File: src/rtl/oc_accumulator.sv
// Ones'-complement stream accumulator with end-around carry.
// Each accepted word takes two cycles: RUN captures the raw WIDTH+1-bit sum,
// FOLD adds the carry back in, bumps the word counter and updates the sticky
// overflow flag. The result is held in DONE until the consumer takes it.
module oc_accumulator #(
   parameter int WIDTH         = 32,
   parameter int CNT_W         = 16,
   parameter bit NORM_NEG_ZERO = 1'b1
) (
   input  logic             clk,
   input  logic             reset,
   input  logic             start,
   input  logic             in_valid,
   output logic             in_ready,
   input  logic [WIDTH-1:0] in_data,
   input  logic             in_last,
   output logic             out_valid,
   input  logic             out_ready,
   output logic [WIDTH-1:0] out_sum,
   output logic [CNT_W-1:0] out_count,
   output logic             out_ovf,
   output logic             busy
);

   typedef enum logic [1:0] {
      S_IDLE = 2'd0,
      S_RUN  = 2'd1,
      S_FOLD = 2'd2,
      S_DONE = 2'd3
   } state_t;

   state_t           r_state;
   state_t           w_state_next;

   logic [WIDTH-1:0] r_acc;
   logic [WIDTH:0]   r_raw;     // acc + operand with the carry-out kept in the top bit
   logic             r_op_msb;  // sign of the operand being folded in
   logic             r_last;
   logic [CNT_W-1:0] r_count;
   logic             r_ovf;

   logic [WIDTH-1:0] w_folded;
   logic             w_ovf_step;
   logic             w_count_sat;

   // End-around carry: raw is at most 2*(2^WIDTH-1), so adding the carry back
   // once can never produce a second carry.
   assign w_folded    = r_raw[WIDTH-1:0] + {{(WIDTH-1){1'b0}}, r_raw[WIDTH]};
   // Signed overflow: both addends share a sign and the result flips it.
   assign w_ovf_step  = (r_acc[WIDTH-1] == r_op_msb) && (w_folded[WIDTH-1] != r_acc[WIDTH-1]);
   assign w_count_sat = &r_count;

   // State register.
   always_ff @(posedge clk) begin
      if (reset) begin
         r_state <= S_IDLE;
      end else begin
         r_state <= w_state_next;
      end
   end

   // Next-state decode and handshake outputs.
   always_comb begin
      w_state_next = r_state;
      in_ready     = 1'b0;
      out_valid    = 1'b0;
      busy         = 1'b1;
      case (r_state)
         S_IDLE: begin
            busy = 1'b0;
            if (start) w_state_next = S_RUN;
         end
         S_RUN: begin
            in_ready = 1'b1;
            if (in_valid) w_state_next = S_FOLD;
         end
         S_FOLD: begin
            w_state_next = r_last ? S_DONE : S_RUN;
         end
         S_DONE: begin
            out_valid = 1'b1;
            if (out_ready) w_state_next = S_IDLE;
         end
         default: begin
            w_state_next = S_IDLE;
         end
      endcase
   end

   // Datapath: capture in RUN, fold/count/overflow in FOLD, clear on start.
   always_ff @(posedge clk) begin
      if (reset) begin
         r_acc    <= '0;
         r_raw    <= '0;
         r_op_msb <= 1'b0;
         r_last   <= 1'b0;
         r_count  <= '0;
         r_ovf    <= 1'b0;
      end else begin
         case (r_state)
            S_IDLE: begin
               if (start) begin
                  r_acc   <= '0;
                  r_count <= '0;
                  r_ovf   <= 1'b0;
               end
            end
            S_RUN: begin
               if (in_valid) begin
                  r_raw    <= {1'b0, r_acc} + {1'b0, in_data};
                  r_op_msb <= in_data[WIDTH-1];
                  r_last   <= in_last;
               end
            end
            S_FOLD: begin
               r_acc <= w_folded;
               r_ovf <= r_ovf | w_ovf_step;
               if (!w_count_sat) r_count <= r_count + 1'b1;
            end
            default: begin
            end
         endcase
      end
   end

   // Result view; negative zero is optionally reported as positive zero.
   assign out_sum   = ((NORM_NEG_ZERO != 1'b0) && (&r_acc)) ? '0 : r_acc;
   assign out_count = r_count;
   assign out_ovf   = r_ovf;

endmodule

File: config.mk
export PLATFORM = asap7
export DESIGN_NAME = oc_accumulator
export DESIGN_NICKNAME = d
export VERILOG_FILES = /design/src/rtl/oc_accumulator.sv
export SDC_FILE = /design/constraint.sdc
export NUM_CORES = 1
export LEC_CHECK = 0
export BUFFER_PORTS_ARGS = -buffer_cell BUFx2_ASAP7_75t_R
export CORE_UTILIZATION = 45
export CORNER = WC
export DETAILED_ROUTE_END_ITERATION = 10
export GPL_ROUTABILITY_DRIVEN = 0
export PLACE_DENSITY = 0.66
export SYNTH_ARGS = -nofsm -noshare
export SYNTH_HDL_FRONTEND = slang
export SYNTH_SLANG_ARGS = --single-unit
File: constraint.sdc
# times in ps, capacitances in fF
create_clock -name clk -period 1230 [get_ports clk]
set_clock_uncertainty 15 [all_clocks]
set_input_delay 246 -clock clk [delete_from_list [all_inputs] [get_ports clk]]
set_output_delay 246 -clock clk [all_outputs]
set_load 2 [all_outputs]
==> results.md, run 1 <==
* CTS tree: built
* NetSw at 0.0434 mW
* Flop-to-flop setup slack at 484 ps
* Setup TNS at 0 ps
* GR Layer Usage M3 at 20.2%
* Initial DRC Count at 241
* Drt pass-1 iters at 4
* Required time of the critical path at 969 ps
* Largest net degree at the start of global routing at 41
* RSZ-0062 raised after global routing: no
* Seq/Total Area, Yosys at 25.2%
* Reg2reg path depth at 9
* M2 WL at 951 um
* Type of destination of the critical path: output pin
* Post-CTS sizing at 0
* Power per cell area at 1340 nW/um^2
* Clk sinks at 86
* Placed Cells at 988
* Die area at 284 sq um
* Mapped Cells at 835
* Max H-tree Level at 3
* Max-slew violation count at 0
* Cell Chain, Critical Path: OR4x1 -> OR5x1 -> OR3x1 -> NOR2x1 -> BUFx2 -> NOR2x1 -> BUFx2
* Top cells by area, synth: DFFHQNx1 (25%), AND2x2 (7.8%), XNOR2x2 (7.1%)
* Int Pwr at 0.0995 mW
* CP max FO at 23
* M3 routed WL at 1.14 mm
* Total grt overflow at 0
* Tcrit/Tclk final at 82.2%
* R2R Path Start: out_count[0]
* Vias in the first global route at 6982
* Worst path top cell family by delay: simple AND/OR/NAND/NOR gates
* Distinct cells, synth at 42
* DP Worst Slack at 341 ps
* GR Util M2 at 23.1%
* Max Cap Violations at 0
* Clk pwr share at 31.8%
* Final setup vio count at 0
* Buf+Inv Stages, Crit Path at 2
* Ports at 90
* Sequential fraction of design power at 48.9%
* Reg-to-reg critical path endpoint: out_count[6]
* Fmax at 990 MHz
* Most numerous cell in the Yosys netlist: AND2x2
* Ys flop type: DFFHQNx1
* Vias at 7673
* Clk buf depth at 2
* Worst Setup Start Kind: flop
* # hold bufs at CTS at 0
* Antenna-violating nets left at 0
* Placed Area at 106 sq um
* Dpl hpwl at 1.75 mm
* Synth top area share at 25.2%
* CP max-delay cell: BUFx2
* Area leader, netlist: DFFHQNx1
* Fraction of registers with async set or reset after synthesis at 0%
* Hold Path Sink: out_count[15]
* PortBufs at 89
* Worst Hold Depth at 1
* Vias per Instance at 7.64
* Status: finished clean
* # rows at 54
* TritonCTS buffer count at 9
* Post-Syn Nets at 874
* Slew HR at 26.9%
* First-pass GRT wire length at 3.56 mm
* Syn Area/Cell at 0.119 sq um
* Setup CP Type: flop to output pin
* Die H at 16.9 um
* Slowest Stage Delay on Critical Path at 142 ps
* Share of post-route cells with drive strength above 1 at 45.4%
* Lkg Pwr at 1480 nW
* Clk root buf: BUFx4
* Ys Warns at 1
* GRT Max-Usage Layer: M2
* Ant diodes at 0
* Top cells by count, synth: AND2x2 (89), DFFHQNx1 (86), INVx1 (68)
* Total track usage at 9.83%
* Skew-Pair Late Insertion Delay at 99 ps
* Min-delay src: out_count[15]
* Hold WC Path Type: flop to flop
* Routed WL at 2.33 mm
* Switch share at 30.0%
* Die width at 16.9 um
* CORE AREA at 216 sq um
* Final non-filler cell total at 1004
* Final hold vios at 0
* Register clock-pin slew on the reported worst setup and hold paths at 47 ps
* Logic pwr share at 19.3%
* Design area at 108 sq um
* Starting Density at 46.0%
* Setup bufs post-CTS at 0
* Cell Area, Synth at 99.3 sq um
* Area grow syn2layout at 8.72%
* Detailed-route wire length per cell at 2.32 um
* Final routed DRC violation total at 0
* Critical Path AT at 749 ps
* M4 routed WL at 184 um
* Yosys reg bits at 86
* Tot Pwr at 0.144 mW
* Minimum clock period at 1010 ps
* M4 GRT Util at 2.51%
* Final worst slack at 220 ps
* Maximum vdd drop at 0.000752 V
* Worst slew pin tran at 234 ps
* Nets at 930
-- power by group through the flow --
stage / Combinational [mW] / Sequential, mW / Clock [mW]
3_5_place_dp: 0.0277 / 0.0735 / 0
3_3_place_gp: 0.0277 / 0.0735 / 0
5_1_grt: 0.0291 / 0.0708 / 0.0482
2_1_floorplan: 0.0236 / 0.0730 / 0
4_1_cts: 0.0278 / 0.0706 / 0.0466
6_report: 0.0278 / 0.0707 / 0.0459
-- routing by layer --
metal | part of all wire, % | up-vias
M7 | 0 | -
M4 | 7.9 | 70
M2 | 41 | 4174
M6 | 0 | 0
M3 | 49 | 426
M1 | - | 3003
M5 | 2.2 | 0
-- stage by stage --
| step | hold WS [ps] | util, % |
|---|---|---|
| final | 70.0 | 50.1 |
| after global routing | 73.1 | 50.1 |
| after CTS | 70.3 | 50.1 |
| after detailed placement | 69.2 | 49.0 |
| after global placement | 70.2 | 49.0 |
| after floorplan | 65.0 | - |
-- worst max-delay path by stage --
stage	end	depth (start not counted)	slack, ps	from
floorplan	r_raw[16]	12	452	in_data[0]
global placement	out_sum[4]	7	344	r_acc[14]
detailed placement	out_sum[7]	7	341	r_acc[14]
CTS	out_sum[7]	7	222	r_acc[14]
global route	out_sum[7]	7	197	r_acc[14]
finish	out_sum[7]	7	220	r_acc[14]
-- cell families after synthesis --
kind of cell	Yosys count	synth area share, %
buffers and inverters	121	7.00
xor gates and xnor gates	65	10.5
adders and majority gates	24	3.24
DFF	86	25.2
AOI/OAI and AO/OA	197	22.5
and+or+nand+nor	342	31.5
-- cell type report --
class	count	area, sq um
clock buffer	10	1.36
clock inverter	6	1.01
fill	1169	108
inverter	70	3.11
multi-input combinational	628	67.3
sequential	86	25.1
tap	108	3.15
timing repair buffer	96	7.00
-- worst register-to-register path, stage delays in order (launching register included) --
cell	delay, ps
DFFHQNx1	109
OR3x2	80
OR5x2	110
OR5x2	107
OR4x1	77
OR4x2	89
NAND2x2	42
AOI21x1	28
OR3x1	56
INVx2	13
-- registers in the layout, indices dropped and copies added, names as in the netlist --
name	count
r_state	2
r_op_msb	1
out_ovf	1
out_count	16
r_last	1
r_raw	33
r_acc	32
-- placed cells by master (no fill, tap or decap), types with 21 or more instances in the layout --
| master | n |
|---|---|
| BUFx2 | 96 |
| AND2x2 | 89 |
| DFFHQNx1 | 86 |
| INVx1 | 67 |
| NAND2x1 | 54 |
| NOR2x1 | 50 |
| AO21x1 | 45 |
| XNOR2x2 | 44 |
| OR3x1 | 40 |
| OA211x2 | 35 |
| OR2x2 | 31 |
| OA21x2 | 28 |
| AO32x1 | 25 |
| AND3x1 | 24 |
| MAJx2 | 23 |
| XOR2x2 | 21 |
| AOI21x1 | 21 |
Note: power is estimated with default switching activity, not from simulation.
==> run 2: changes to the inputs <==
==> constraint.sdc (replaced) <==
# times in ps, capacitances in fF
create_clock -name clk -period 984 [get_ports clk]
set_clock_uncertainty 15 [all_clocks]
set_input_delay 196.8 -clock clk [delete_from_list [all_inputs] [get_ports clk]]
set_output_delay 196.8 -clock clk [all_outputs]
set_load 2 [all_outputs]
==> results.md, run 2 (synthesized netlist as in run 1, its figures left out) <==
* Total track usage at 9.73%
* Routed WL at 2.31 mm
* Max-slew violation count at 0
* Largest net degree at the start of global routing at 59
* Ant diodes at 0
* Cell Chain, Critical Path: OR4x1 -> OR5x1 -> OR3x1 -> NOR2x1 -> BUFx2 -> NOR2x1 -> BUFx2
* Slowest Stage Delay on Critical Path at 107 ps
* Hold WC Path Type: flop to flop
* Die H at 16.9 um
* CP max FO at 11
* Nets at 931
* Drt pass-1 iters at 4
* Tcrit/Tclk final at 91.9%
* Tot Pwr at 0.182 mW
* Clk root buf: BUFx4
* Most common cell after layout, fill and taps aside: BUFx2
* Area grow syn2layout at 8.62%
* Max H-tree Level at 3
* Ports at 90
* Commonest non-fill, non-tap cells in the layout: BUFx2 (94), AND2x2 (89), DFFHQNx1 (86)
* Power per cell area at 1680 nW/um^2
* Final setup vio count at 0
* Max Cap Violations at 0
* Post-CTS sizing at 0
* Worst path top cell family by delay: simple AND/OR/NAND/NOR gates
* Minimum clock period at 904 ps
* Setup CP Type: flop to output pin
* Starting Density at 46.0%
* Final non-filler cell total at 1005
* Fmax at 1110 MHz
* Maximum vdd drop at 0.000672 V
* Initial DRC Count at 180
* Detailed-route wire length per cell at 2.30 um
* # rows at 54
* Final routed DRC violation total at 0
* CP max-delay cell: DFFHQNx1
* Total grt overflow at 0
* Clk buf depth at 2
* CORE AREA at 216 sq um
* TritonCTS buffer count at 9
* Vias at 7725
* CTS tree: built
* Skew-Pair Late Insertion Delay at 97 ps
* PortBufs at 89
* Max FFs per register at 33
* Largest register by flop count: r_raw
* Die width at 16.9 um
* Lkg Pwr at 1490 nW
* # hold bufs at CTS at 0
* Required time of the critical path at 772 ps
* DP Worst Slack at 196 ps
* Final hold vios at 0
* Critical Path AT at 693 ps
* Antenna-violating nets left at 0
* Register clock-pin slew on the reported worst setup and hold paths at 44 ps
* Clk sinks at 86
* Core Util, Final at 50.0%
* Setup bufs post-CTS at 0
* Status: finished clean
* Type of destination of the critical path: output pin
* Die area at 284 sq um
* Final worst slack at 79.6 ps
* Worst slew pin tran at 230 ps
* Dpl hpwl at 1.75 mm
* Slew HR at 28.2%
* Setup TNS at 0 ps
* Vias in the first global route at 7002
* RSZ-0062 raised after global routing: no
* First-pass GRT wire length at 3.55 mm
* Vias per Instance at 7.69
* Share of post-route cells with drive strength above 1 at 45.5%
* Worst Setup Start Kind: flop
* Placed Cells at 989
* Buf+Inv Stages, Crit Path at 2
## run 2: power by group
| group | leakage [nW] | internal (mW) | switching [mW] | total (mW) |
|---|---|---|---|---|
| sequential | 221 | 0.0847 | 0.00346 | 0.0884 |
| clock | 38.0 | 0.0278 | 0.0310 | 0.0588 |
| combinational | 1230 | 0.0157 | 0.0175 | 0.0345 |
| total | 1490 | 0.128 | 0.0520 | 0.182 |
## run 2: per-stage QoR
stage               cell area (sq um)  hold slack, ps
floorplan                        99.3            65.0
global placement                  106            70.4
detailed placement                106            70.2
CTS                               108            71.2
global route                      108            73.4
finish                            108            70.5
## run 2: worst register-to-register path, stage by stage (launching register included)
cell      delay [ps]
DFFHQNx1         114
OR5x1             96
OR3x1             87
OR3x1             75
OR4x1             86
OR3x1             68
NOR2x1            23
XOR2x2            50
OR5x1             80
NAND3x1           27
## run 2: final cells by class
type	instances	area, sq um
clock inverter	4	0.408
fill	1196	108
tap	108	3.15
clock buffer	12	1.68
inverter	70	3.11
timing repair buffer	97	7.17
multi-input combinational	628	67.3
sequential	86	25.1
## run 2: layer usage
metal | share of wire (%) | wire [um] | track usage (%)
M7 | 0 | 0 | 0
M6 | 0 | 0 | 0
M5 | 2.7 | 62 | 2.17
M4 | 8.5 | 195 | 2.52
M3 | 48 | 1120 | 19.6
M2 | 40 | 932 | 22.9
## run 2: final timing paths
path / from / depth (start not counted) / slack (ps) / endpoint
max: r_acc[22] / 7 / 80 / out_sum[14]
max reg2reg: r_raw[32] / 9 / 241 / out_ovf
min: out_count[15] / 1 / 70 / out_count[15]
min reg2reg: out_count[15] / 1 / 70 / out_count[15]
==> run 3: changes to the inputs <==
--- a/config.mk
+++ b/config.mk
@@ -10,7 +10,7 @@
 export CORNER = WC
 export DETAILED_ROUTE_END_ITERATION = 10
 export GPL_ROUTABILITY_DRIVEN = 0
-export PLACE_DENSITY = 0.66
+export PLACE_DENSITY = 0.7
 export SYNTH_ARGS = -nofsm -noshare
 export SYNTH_HDL_FRONTEND = slang
 export SYNTH_SLANG_ARGS = --single-unit
==> results.md, run 3 (synthesized netlist as in run 1, its figures left out) <==
* Status: finished clean
* Logic pwr share at 20.6%
* Die width at 16.9 um
* Nets at 931
* NetSw at 0.0480 mW
* Skew-Pair Late Insertion Delay at 96 ps
* Ports at 90
* Worst Setup Start Kind: flop
* Placed Cells at 989
* Total track usage at 9.57%
* Detailed-route wire length per cell at 2.24 um
* Lkg Pwr at 1480 nW
* Placed Area at 106 sq um
* Slew HR at 22.1%
* Final hold vios at 0
* FILL cells at 1200
* # rows at 54
* Vias in the first global route at 6751
* Worst slew pin tran at 249 ps
* Max Cap Violations at 0
* Die H at 16.9 um
* CTS tree: built
* Setup CP Type: flop to output pin
* Total grt overflow at 0
* Max FFs per register at 33
* Final non-filler cell total at 1003
* # hold bufs at CTS at 0
* DP Worst Slack at 225 ps
* Hold WC Path Type: flop to flop
* Tcrit/Tclk final at 83.9%
* Ant diodes at 0
* Tot Pwr at 0.168 mW
* Post-CTS sizing at 0
* Vias at 7534
* Clk root buf: BUFx4
* Type of destination of the critical path: output pin
* Switch share at 28.6%
* Multi-input logic area at 67.3 sq um
* Clk buf depth at 2
* Critical Path AT at 614 ps
* Required time of the critical path at 772 ps
* CORE AREA at 216 sq um
* Most common cell after layout, fill and taps aside: BUFx2
* Power per cell area at 1570 nW/um^2
* Commonest non-fill, non-tap cells in the layout: BUFx2 (98), AND2x2 (89), DFFHQNx1 (86)
* Final routed DRC violation total at 0
* Setup TNS at 0 ps
* Int Pwr at 0.118 mW
* Dpl hpwl at 1.72 mm
* Fmax at 1210 MHz
* Max-slew violation count at 0
* Area grow syn2layout at 7.87%
* Clk pwr share at 26.7%
* Minimum clock period at 826 ps
* Antenna-violating nets left at 0
* First-pass GRT wire length at 3.47 mm
* CP max FO at 16
* Vias per Instance at 7.51
* Routed WL at 2.25 mm
* Die area at 284 sq um
* Drt pass-1 iters at 4
* Largest net degree at the start of global routing at 41
* Design area at 107 sq um
* PortBufs at 89
* Maximum vdd drop at 0.000588 V
* Starting Density at 46.0%
* Initial DRC Count at 161
* Final setup vio count at 0
* Register clock-pin slew on the reported worst setup and hold paths at 39 ps
* Clk sinks at 86
* Sequential fraction of design power at 52.7%
* Final worst slack at 158 ps
* RSZ-0062 raised after global routing: no
* Share of post-route cells with drive strength above 1 at 45.4%
* Register Area at 25.1 sq um
* TritonCTS buffer count at 9
* Largest register by flop count: r_raw
* Setup bufs post-CTS at 0
* Max H-tree Level at 3
[run 3: cell type report]
cell class	count	area share, %
clock inverters	1	0.0680
multi-input cells	628	62.8
repair buffers	97	6.67
well taps	108	2.94
flip-flops and latches	86	23.4
inverters	70	2.90
clock buffers	13	1.21
[run 3: power by group through the flow]
stage	combinational (mW)	sequential [mW]	clock, mW
final	0.0345	0.0884	0.0448
after global routing	0.0361	0.0886	0.0481
after CTS	0.0345	0.0884	0.0453
after detailed placement	0.0343	0.0918	0
after global placement	0.0342	0.0919	0
after floorplan	0.0292	0.0912	0
[run 3: metrics by stage]
stage | hold WS, ps | util [%]
after global routing | 70.3 | 49.7
after floorplan | 65.0 | -
after detailed placement | 68.6 | 49.0
after global placement | 68.0 | 49.0
final | 67.1 | 49.7
after CTS | 68.4 | 49.7
[run 3: final timing paths]
check | from | end | slack [ps] | depth (start not counted)
worst min-delay path | out_count[15] | out_count[15] | 67 | 1
worst min register to register | out_count[15] | out_count[15] | 67 | 1
worst max register to register | r_raw[32] | out_ovf | 245 | 9
worst max-delay path | r_acc[15] | out_sum[17] | 158 | 7
[run 3: routing by layer]
metal  GRT usage, %  vias to the layer above  routed length, um
M7                0                        -                  0
M6                0                        0                  0
M5             2.05                        0                 53
M4             2.20                       65                188
M3             18.5                      398               1050
M2             23.6                     4068                956
M1                -                     3003                  -
[run 3: worst max-delay path: stages (launching register included)]
cell	delay (ps)
DFFHQNx1	111
OR4x1	64
OR5x1	77
OR3x1	63
NOR2x1	28
BUFx2	85
NOR2x1	37
BUFx2	41
